<file path="config.mk">
export PLATFORM = asap7
export DESIGN_NAME = mem_access_ctrl
export DESIGN_NICKNAME = d
export VERILOG_FILES = /design/src/rtl/mem_pkg.sv /design/src/rtl/mem_access_ctrl.sv
export SDC_FILE = /design/constraint.sdc
export NUM_CORES = 1
export LEC_CHECK = 0
export BUFFER_PORTS_ARGS = -buffer_cell BUFx2_ASAP7_75t_R
export CAP_MARGIN = 40
export CORE_MARGIN = 1
export CORE_UTILIZATION = 45
export CORNER = WC
export DETAILED_ROUTE_END_ITERATION = 6
export PLACE_DENSITY = 0.73
export SLEW_MARGIN = 25
export SYNTH_ARGS = -nofsm -noshare
export SYNTH_HDL_FRONTEND = slang
export SYNTH_SLANG_ARGS = --single-unit
export TNS_END_PERCENT = 100
</file>
<file path="constraint.sdc">
# times in ps, capacitances in fF
create_clock -name clock -period 710 [get_ports clock]
set_input_delay 71 -clock clock [delete_from_list [all_inputs] [get_ports clock]]
set_output_delay 71 -clock clock [all_outputs]
set_load 2 [all_outputs]
</file>
<file path="src/rtl/mem_pkg.sv">
// Shared definitions for the CPU-side memory access controller.
//   state_t    : controller FSM states
//   RAM_*      : geometry of the 512x32 synchronous-read RAM
package mem_pkg;

  localparam int RAM_ADDR_W = 9;
  localparam int RAM_DEPTH  = 512;
  localparam int WORD_W     = 32;

  typedef enum logic [2:0] {
    IDLE,
    WR,
    RD_ADDR,
    RD_DATA,
    ERR,
    RESP
  } state_t;

endpackage : mem_pkg

</file>
<file path="src/rtl/mem_access_ctrl.sv">
// mem_access_ctrl: single-outstanding load/store initiator for the 512x32
// synchronous-read RAM. Requests arrive from the MAR/MDR datapath on a
// valid/ready handshake; responses leave on a valid/ready handshake.
//
// Ports
//   clock, reset_n      : clock, asynchronous active-low reset
//   req_valid/req_ready : request handshake (ready only in IDLE)
//   req_write           : 1 = store, 0 = load
//   req_addr            : 32-bit word address (>= MEM_DEPTH is an error)
//   req_wdata           : store data
//   resp_valid/ready    : response handshake (valid held until ready)
//   resp_rdata          : load data (0 for stores and errors)
//   resp_err            : address out of range, RAM untouched
//   ram_address         : RAM address (registered request address)
//   ram_read/ram_write  : RAM strobes, decoded from state only
//   ram_data_in         : RAM write data
//   ram_data_out        : RAM read data, valid the cycle after the address
module mem_access_ctrl
  import mem_pkg::*;
#(
  parameter int ADDR_W    = RAM_ADDR_W,
  parameter int DATA_W    = WORD_W,
  parameter int MEM_DEPTH = RAM_DEPTH
) (
  input  logic              clock,
  input  logic              reset_n,
  input  logic              req_valid,
  output logic              req_ready,
  input  logic              req_write,
  input  logic [31:0]       req_addr,
  input  logic [DATA_W-1:0] req_wdata,
  output logic              resp_valid,
  input  logic              resp_ready,
  output logic [DATA_W-1:0] resp_rdata,
  output logic              resp_err,
  output logic [ADDR_W-1:0] ram_address,
  output logic              ram_read,
  output logic              ram_write,
  output logic [DATA_W-1:0] ram_data_in,
  input  logic [DATA_W-1:0] ram_data_out
);

  state_t state, state_nxt;

  logic [ADDR_W-1:0] addr_r;
  logic [DATA_W-1:0] wdata_r;
  logic [DATA_W-1:0] rdata_r;
  logic              err_r;

  logic accept;
  logic addr_bad;

  assign accept   = req_valid && (state == IDLE);
  assign addr_bad = (req_addr >= 32'(MEM_DEPTH));

  // State register
  always_ff @(posedge clock or negedge reset_n) begin
    if (!reset_n) begin
      state <= IDLE;
    end else begin
      state <= state_nxt;
    end
  end

  // Request and read-data registers
  always_ff @(posedge clock or negedge reset_n) begin
    if (!reset_n) begin
      addr_r  <= '0;
      wdata_r <= '0;
      err_r   <= 1'b0;
      rdata_r <= '0;
    end else begin
      if (accept) begin
        addr_r  <= req_addr[ADDR_W-1:0];
        wdata_r <= req_wdata;
        err_r   <= addr_bad;
      end
      case (state)
        WR, ERR: rdata_r <= '0;
        RD_DATA: rdata_r <= ram_data_out;
        default: ;
      endcase
    end
  end

  // Next-state logic; the error decision uses the live address because
  // err_r is only being loaded on the same edge.
  always_comb begin
    state_nxt = state;
    case (state)
      IDLE: begin
        if (req_valid) begin
          if (addr_bad)       state_nxt = ERR;
          else if (req_write) state_nxt = WR;
          else                state_nxt = RD_ADDR;
        end
      end
      WR:      state_nxt = RESP;
      RD_ADDR: state_nxt = RD_DATA;
      RD_DATA: state_nxt = RESP;
      ERR:     state_nxt = RESP;
      RESP:    if (resp_ready) state_nxt = IDLE;
      default: state_nxt = IDLE;
    endcase
  end

  // Output decode
  always_comb begin
    req_ready  = 1'b0;
    resp_valid = 1'b0;
    resp_rdata = '0;
    resp_err   = 1'b0;
    ram_read   = 1'b0;
    ram_write  = 1'b0;
    case (state)
      IDLE:             req_ready = 1'b1;
      WR:               ram_write = 1'b1;
      RD_ADDR, RD_DATA: ram_read  = 1'b1;
      RESP: begin
        resp_valid = 1'b1;
        resp_rdata = rdata_r;
        resp_err   = err_r;
      end
      default: ;
    endcase
  end

  assign ram_address = addr_r;
  assign ram_data_in = wdata_r;

endmodule : mem_access_ctrl
</file>
==> impl_metrics.tcl, run 1 <==
set metrics [dict create \
    slowest_stage "DFFASRHQNx1" \
    status "completed" \
    clock_path_buffers 2 \
    cts_tree "done" \
    setup_violations 0 \
    p_sw_uw 130 \
    r2r_cells 7 \
    synth_top_area_share_pct 55.0 \
    slowest_delay_ps 125 \
    synth-seq-cells 77 \
    cp-startpoint "state[1]$_DFFE_PN0P_" \
    synth_ff_type "DFFASRHQNx1" \
    sequentialPowerShare_pct 37.0 \
    fin_area_um2 70.8 \
    root_buffer "BUFx4" \
    max_slew_margin_pct 44.8 \
    wl_mm 1.19 \
    hp-class "in -> reg" \
    cp-end-kind "primary output" \
    cp-start-kind "flip-flop" \
    syn_area_per_cell_um2 0.138 \
    yosysMostFrequentCell "INVx1" \
    seq_area_frac_synth_pct 55.0 \
    netlist_top_cells_area "DFFASRHQNx1 (55%), BUFx2 (7.3%), AO21x1 (7.1%)" \
    worst_slew_pin_slew_ps 177 \
    min_path_cells 2 \
    grt_max_degree 45 \
    multi_input_area_um2 16.4 \
    yosys-top-cells-count "INVx1 (80), DFFASRHQNx1 (77), BUFx2 (53)" \
    fp.dieW_um 12.9 \
    rr_endpoint "err_r$_DFFE_PN0P_" \
    viasPerCell 5.96 \
    syn_to_final_growth_pct 33.3 \
    tns_ps 0 \
    crit_end "resp_valid" \
    placed_cell_area_um2 68.8 \
    r2r_slack_ps 188 \
    grt_pass1_vias 4056 \
    wl_per_cell_um 1.74 \
    swShare_pct 38.5 \
    crit_arrival_ps 541 \
    start_util_pct 46.7 \
    nets 707 \
    hold_viol 0 \
    vdd_drop_max_v 0.00203 \
    dr_total_vias 4101 \
    comb_power_share_pct 45.0 \
    drc 0 \
    dp_hpwl_um 921 \
    h-tree-depth 3 \
    postCtsSetupBuffers 0 \
    diodes 0 \
    critPathBufInv 4 \
    p_leak_uw 0.740 \
    cp_cell_sequence "INVx1 -> OR3x1 -> BUFx3 -> INVx1 -> BUFx2" \
    dr.pass1.iters 4 \
    fillers 609 \
    portBuffers 178 \
    clock_latency_ps 90 \
    synth_comb_area_leader "compound AO/OA/AOI/OAI gates" \
    cap_violations 0 \
    fin_util_pct 62.2 \
    synthCells 384 \
    numCtsBuffers 9 \
    drtIter0Drc 80 \
    timing.final.crit_share_pct 86.2 \
    synthAdderAreaFrac_pct 0 \
    grt-ovfl-total 0 \
    synth-compound-area-share_pct 15.5 \
    fin_skew_ps 5.72 \
    p_int_uw 207 \
    clkPwrFrac_pct 17.9 \
    period_needed_ps 612 \
    clock.fmax_mhz 1630 \
    gp_congestion 0.576 \
    die_h_um 12.9 \
    synthXorXnorAreaFrac_pct 0 \
    path_clk_slew_ps 34 \
    maxSlewViolCount 0 \
    rsz0062_at_grt "false" \
    r2r_start "state[2]$_DFFE_PN0P_" \
    die-area_um2 165 \
    ios 179 \
    path_class "reg -> out" \
    ys_warn_count 1 \
    yosys.cell_types.count 20 \
    drive_above_1_share_pct 41.1 \
    async_flop_share_pct 100 \
    synth_largest_area_cell "DFFASRHQNx1" \
    fp-row-count 39 \
    seq_area_um2 29.2 \
    synth_area_um2 53.1 \
    antenna_left 0 \
    path_max_fanout 27 \
    grt_pass1_wl_mm 1.91 \
    crit_family "buffers and inverters" \
    path_common_cell "INVx1" \
    coreArea_um2 114 \
    cts_sinks 77 \
    cp_num_cells 5 \
    powerDensity_mw_per_mm2 4760 \
    yosys.area_share.simple_pct 15.4 \
    grt_usage_pct 8.90 \
    cp.required_ps 639 \
]
## sequential cells by signal, summed over array words and instances, names as in the netlist
signal,flops
state,3
ram_address,9
ram_data_in,32
err_r,1
rdata_r,32
## what timing repair did
item / CTS / global route
hold buffers: 2 / 0
resized for setup: 0 / 0
endpoints found under the hold margin: 13 / 0
## per-stage QoR
stage	setup slack (ps)	instances	hold slack, ps	total power [uW]
3_5_place_dp	126	669	81.2	279
4_1_cts	96.1	686	7.56	339
3_3_place_gp	137	665	102	275
2_1_floorplan	323	460	42.8	231
5_1_grt	71.4	688	2.79	352
6_report	97.7	688	10.9	337
## layout by cell type, fill, tap and decap left out
cell and count:
NAND2x1 4, OR5x1 3, BUFx6f 4, OA21x2 2
AO221x1 1, OAI21x1 2, BUFx12f 2, AND2x2 42
INVx1 79, AO32x1 32, OR4x1 3, BUFx3 2
AOI211x1 1, BUFx8 2, OR3x1 2, AO21x1 43
INVx3 1, OR4x2 1, AND4x2 1, DFFASRHQNx1 77
INVx2 1, BUFx4 9, AND3x1 2, BUFx2 184
TIEHIx1 77, NOR2x1 33
## worst reg2reg max path, delay by kind of cell (launching register included)
family,cells,stage delay [ps]
buffers and inverters,4,196
AND/OR/NAND/NOR,2,134
AO/OA/AOI/OAI,1,34
flip-flops,1,133
## worst min path at each step
stage,start,endpoint,slack (ps)
finish,ram_data_out[21],rdata_r[21]$_DFFE_PN0P_,11
global route,ram_data_out[26],rdata_r[26]$_DFFE_PN0P_,3
CTS,ram_data_out[21],rdata_r[21]$_DFFE_PN0P_,8
detailed placement,reset_n,rdata_r[21]$_DFFE_PN0P_,81
global placement,ram_data_in[17]$_DFFE_PN0P_,ram_data_in[17]$_DFFE_PN0P_,102
floorplan,reset_n,err_r$_DFFE_PN0P_,43
## layer usage
layer | track usage (%) | part of all wire (%) | wire length [um]
M3 | 14.7 | 41 | 490
M4 | 7.03 | 19 | 229
M2 | 19.5 | 34 | 408
M7 | 0 | 0 | 0
M5 | 3.59 | 5.5 | 66
M6 | 0 | 0 | 0
## kinds of logic after synthesis
family	after synthesis
buffers and inverters	134
and+or+nand+nor	91
AOI/OAI and AO/OA	81
DFF	77
other	1
## area by class of cell
cell class | instances | share of cell area (%)
clock buffers | 14 | 2.10
clock inverters | 1 | 0.103
inverters | 80 | 4.96
multi-input cells | 172 | 23.2
flip-flops and latches | 77 | 41.2
well taps | 78 | 3.21
tie cells | 77 | 4.76
repair buffers | 189 | 20.5
## power by group through the flow
stage,Combinational (uW),Sequential (uW),Clock (uW)
after CTS,152,125,61.3
after global placement,149,127,0
after global routing,161,126,64.9
final,152,125,60.4
after floorplan,107,124,0
after detailed placement,152,127,0
Power figures use the tool's default switching activity.
==> inputs of run 2 (changes only) <==
--- a/config.mk
+++ b/config.mk
@@ -8,10 +8,10 @@
 export BUFFER_PORTS_ARGS = -buffer_cell BUFx2_ASAP7_75t_R
 export CAP_MARGIN = 40
 export CORE_MARGIN = 1
-export CORE_UTILIZATION = 45
+export CORE_UTILIZATION = 35
 export CORNER = WC
 export DETAILED_ROUTE_END_ITERATION = 6
-export PLACE_DENSITY = 0.73
+export PLACE_DENSITY = 0.59
 export SLEW_MARGIN = 25
 export SYNTH_ARGS = -nofsm -noshare
 export SYNTH_HDL_FRONTEND = slang
==> constraint.sdc (replaced) <==
# times in ps, capacitances in fF
create_clock -name clock -period 710 [get_ports clock]
set_input_delay 35.5 -clock clock [delete_from_list [all_inputs] [get_ports clock]]
set_output_delay 35.5 -clock clock [all_outputs]
set_load 2 [all_outputs]
==> impl_metrics.tcl, run 2 (synthesis results as in run 1) <==
set metrics [dict create \
    slowest_stage "DFFASRHQNx1" \
    critPathBufInv 3 \
    m3_length_um 546 \
    comb_power_share_pct 47.9 \
    hp-class "in -> reg" \
    drtIter0Drc 130 \
    timing.final.crit_share_pct 77.6 \
    wl_m4_um 172 \
    dr.pass1.iters 4 \
    numCtsBuffers 9 \
    cp_cell_sequence "INVx1 -> OR3x1 -> BUFx5 -> NOR2x1 -> BUFx2" \
    die-area_um2 205 \
    cts_tree "done" \
    ios 179 \
    clock_latency_ps 91 \
    grt_pass1_vias 4433 \
    dr_total_vias 4570 \
    tns_ps 0 \
    start_util_pct 35.6 \
    vdd_drop_max_v 0.00156 \
    coreArea_um2 149 \
    worst_slew_pin_slew_ps 202 \
    crit_arrival_ps 515 \
    viasPerCell 5.69 \
    cp-start-kind "flip-flop" \
    grt_pass1_wl_mm 2.11 \
    diodes 0 \
    grt_usage_pct 7.90 \
    total_power_uw 336 \
    portBuffers 178 \
    p_sw_uw 130 \
    fin_skew_ps 5.61 \
    p_leak_uw 0.833 \
    wl_mm 1.31 \
    path_class "reg -> out" \
    cap_violations 0 \
    antenna_left 0 \
    crit_family "buffers and inverters" \
    postCtsSetupBuffers 0 \
    syn_to_final_growth_pct 47.5 \
    root_buffer "BUFx4" \
    rsz0062_at_grt "false" \
    cp.required_ps 675 \
    swShare_pct 38.6 \
    period_needed_ps 551 \
    hold_viol 0 \
    grt_max_degree 44 \
    p_int_uw 206 \
    clkPwrFrac_pct 15.0 \
    fp-row-count 45 \
    path_clk_slew_ps 31 \
    h-tree-depth 3 \
    clock.fmax_mhz 1820 \
    dp_hpwl_um 925 \
    drc 0 \
    drive_above_1_share_pct 49.6 \
    final_common_cell "BUFx2" \
    setup_violations 0 \
    clock_path_buffers 2 \
    status "completed" \
    path_max_fanout 27 \
    max_slew_margin_pct 36.9 \
    maxSlewViolCount 0 \
    sequentialPowerShare_pct 37.1 \
    wl_per_cell_um 1.63 \
    grt-ovfl-total 0 \
    gp_congestion 0.577 \
    die_h_um 14.3 \
    mostFrequentLayoutCells "BUFx2 (291), INVx1 (79), DFFASRHQNx1 (77), TIEHIx1 (77), AO21x1 (43)" \
    wl_m2_um 520 \
    fp.dieW_um 14.3 \
    powerDensity_mw_per_mm2 4290 \
    cp-end-kind "primary output" \
    nets 813 \
    slowest_delay_ps 124 \
    cts_sinks 77 \
]
[run 2: cell types whose count changed in the layout (fill, tap and decap cells not counted)]
cell     before  now
BUFx10        0    3
BUFx2       184  291
BUFx6f        4    1
BUFx5         0    1
BUFx12f       2    0
BUFx8         2    0
INVx3         1    0
[run 2: final cells by class]
type / instances / area, um2
well taps: 90 / 2.62
clock buffers: 12 / 1.14
flip-flops and latches: 77 / 29.2
fillers: 733 / 70.7
repair buffers: 295 / 22.0
inverters: 80 / 3.51
tie cells: 77 / 3.37
multi-input cells: 172 / 16.4
[run 2: path summary, 6_finish.rpt]
check / start / end / slack, ps / cells after the start
worst max-delay path: state[1]$_DFFE_PN0P_ / resp_rdata[25] / 159 / 5
worst min-delay path: ram_data_out[4] / rdata_r[4]$_DFFE_PN0P_ / 5 / 3
worst max register to register: state[2]$_DFFE_PN0P_ / ram_data_in[14]$_DFFE_PN0P_ / 271 / 6
worst min register to register: ram_data_in[23]$_DFFE_PN0P_ / ram_data_in[23]$_DFFE_PN0P_ / 101 / 2
max in group asynchronous: reset_n / ram_data_in[18]$_DFFE_PN0P_ / 524 / 4
min in group asynchronous: reset_n / ram_data_in[5]$_DFFE_PN0P_ / 17 / 3
[run 2: what timing repair did]
action | in CTS | in global routing
endpoints found under the setup margin | 0 | 0
gates resized for setup | 0 | 0
hold endpoints to repair | 120 | 15
hold buffers | 94 | 15
[run 2: routing by layer]
metal  vias up  global-route usage [%]  part of all wire [%]
M7           -                       0                     0
M6           0                       0                     0
M5           0                    3.43                   5.1
M4          86                    4.70                    13
M3         314                    13.3                    42
M2        2404                    18.0                    40
M1        1766                       -                     -
[run 2: worst register-to-register path: cells and delay by family, from the launching register on]
family	cells	stage delay, ps
buffers and inverters	3	139
and+or+nand+nor	2	117
AOI/OAI and AO/OA	1	23
DFF	1	133
[run 2: stage by stage]
step                worst slack, ps  util (%)  std cells  hold WS, ps  area (um2)
detailed placement              259      46.0        678         76.4        68.4
global placement                263      46.0        678         76.2        68.4
CTS                             160      51.3        784        0.102        76.4
floorplan                       341         -        460         7.25        56.4
global route                    129      52.6        803        0.120        78.3
finish                          159      52.6        803         5.25        78.3
[run 2: power by group through the flow]
stage          Clock [uW]  Sequential [uW]  Combinational, uW
2_1_floorplan           0              124                107
3_3_place_gp            0              127                150
3_5_place_dp            0              127                151
4_1_cts              52.4              125                158
5_1_grt              55.0              126                171
6_report             50.4              125                161
==> inputs of run 3 (changes only) <==
==> constraint.sdc (replaced) <==
# times in ps, capacitances in fF
create_clock -name clock -period 560 [get_ports clock]
set_input_delay 28 -clock clock [delete_from_list [all_inputs] [get_ports clock]]
set_output_delay 28 -clock clock [all_outputs]
set_load 2 [all_outputs]
==> impl_metrics.tcl, run 3 (synthesis results as in run 1) <==
set metrics [dict create \
    die-area_um2 205 \
    grt-ovfl-total 0 \
    period_needed_ps 531 \
    syn_to_final_growth_pct 48.4 \
    maxSlewViolCount 0 \
    tns_ps 0 \
    drtIter0Drc 107 \
    worst_slew_pin_slew_ps 186 \
    antenna_left 0 \
    cts_sinks 77 \
    dr_total_vias 4641 \
    hp-class "in -> reg" \
    p_leak_uw 0.830 \
    setup_violations 0 \
    crit_arrival_ps 503 \
    viasPerCell 5.74 \
    vdd_drop_max_v 0.00155 \
    swShare_pct 38.7 \
    fillers 773 \
    cap_violations 0 \
    p_int_uw 273 \
    portBuffers 178 \
    grt_pass1_wl_mm 2.17 \
    rsz0062_at_grt "false" \
    numCtsBuffers 9 \
    cp-end-kind "primary output" \
    drc 0 \
    cts_hold_buf 114 \
    coreArea_um2 149 \
    multi_input_area_um2 16.4 \
    grt_usage_pct 8.07 \
    timing.final.crit_share_pct 94.9 \
    p_sw_uw 173 \
    clock_path_buffers 2 \
    die_h_um 14.3 \
    total_power_uw 447 \
    grt_pass1_vias 4602 \
    cts_tree "done" \
    mostFrequentLayoutCells "BUFx2 (291), INVx1 (79), DFFASRHQNx1 (77), TIEHIx1 (77), AO21x1 (43)" \
    max_slew_margin_pct 41.8 \
    fin_skew_ps 5.17 \
    seq_area_um2 29.2 \
    sequentialPowerShare_pct 35.4 \
    ios 179 \
    comb_power_share_pct 45.3 \
    dp_hpwl_um 930 \
    wl_mm 1.33 \
    h-tree-depth 3 \
    dr.pass1.iters 4 \
    final_common_cell "BUFx2" \
    start_util_pct 35.6 \
    clock.fmax_mhz 1880 \
    fp.dieW_um 14.3 \
    drive_above_1_share_pct 50.1 \
    grt_max_degree 45 \
    root_buffer "BUFx4" \
    gp_congestion 0.564 \
    clkPwrFrac_pct 19.3 \
    powerDensity_mw_per_mm2 5670 \
    clock_latency_ps 92 \
    hold_viol 0 \
    wl_per_cell_um 1.64 \
    cp-start-kind "flip-flop" \
    path_max_fanout 27 \
    postCtsSetupBuffers 0 \
    fp-row-count 45 \
    path_class "reg -> out" \
    status "completed" \
    diodes 0 \
    path_clk_slew_ps 36 \
    nets 815 \
    cp.required_ps 532 \
]
[run 3: cell type report]
class,count,area share [%]
clock buffers,12,1.87
clock inverters,4,0.444
inverters,80,4.46
multi-input cells,172,20.8
flip-flops and latches,77,37.0
well taps,90,3.33
tie cells,77,4.27
repair buffers,297,27.8
[run 3: final timing paths]
kind | depth (start not counted) | end | slack, ps | startpoint
worst max-delay path | 5 | resp_rdata[7] | 29 | state[1]$_DFFE_PN0P_
worst min-delay path | 4 | state[1]$_DFFE_PN0P_ | 6 | req_write
worst max register to register | 4 | ram_data_in[15]$_DFFE_PN0P_ | 125 | state[2]$_DFFE_PN0P_
worst min register to register | 2 | ram_data_in[23]$_DFFE_PN0P_ | 102 | ram_data_in[23]$_DFFE_PN0P_
max in group asynchronous | 4 | rdata_r[8]$_DFFE_PN0P_ | 505 | reset_n
min in group asynchronous | 4 | ram_data_in[9]$_DFFE_PN0P_ | 9 | reset_n
[run 3: power groups by stage]
stage	Clock (uW)	Combinational, uW	Sequential [uW]
after floorplan	0	135	158
after global placement	0	192	161
after detailed placement	0	193	161
after CTS	87.5	205	158
after global routing	91.6	214	160
final	86.3	202	158
[run 3: metrics by stage]
| step | setup slack, ps | util (%) | cells | instance area [um2] | hold WS, ps |
|---|---|---|---|---|---|
| 6_report | 28.6 | 52.9 | 809 | 78.8 | 5.97 |
| 3_3_place_gp | 128 | 46.1 | 679 | 68.6 | 68.9 |
| 5_1_grt | 0.525 | 52.9 | 809 | 78.8 | 2.97 |
| 3_5_place_dp | 130 | 46.1 | 679 | 68.6 | 68.9 |
| 2_1_floorplan | 191 | - | 460 | 56.4 | -0.248 |
| 4_1_cts | 21.0 | 52.9 | 809 | 78.8 | 3.90 |
[run 3: critical path: stages (launching register included)]
cell         delay [ps]
DFFASRHQNx1         126
INVx1                39
OR3x1                87
BUFx6f               78
NOR2x1               30
BUFx2                38
[run 3: metal layers]
layer,wire length [um],track usage [%]
M7,0,0
M6,0,0
M5,66,3.27
M4,217,5.60
M3,551,13.9
M2,490,17.4
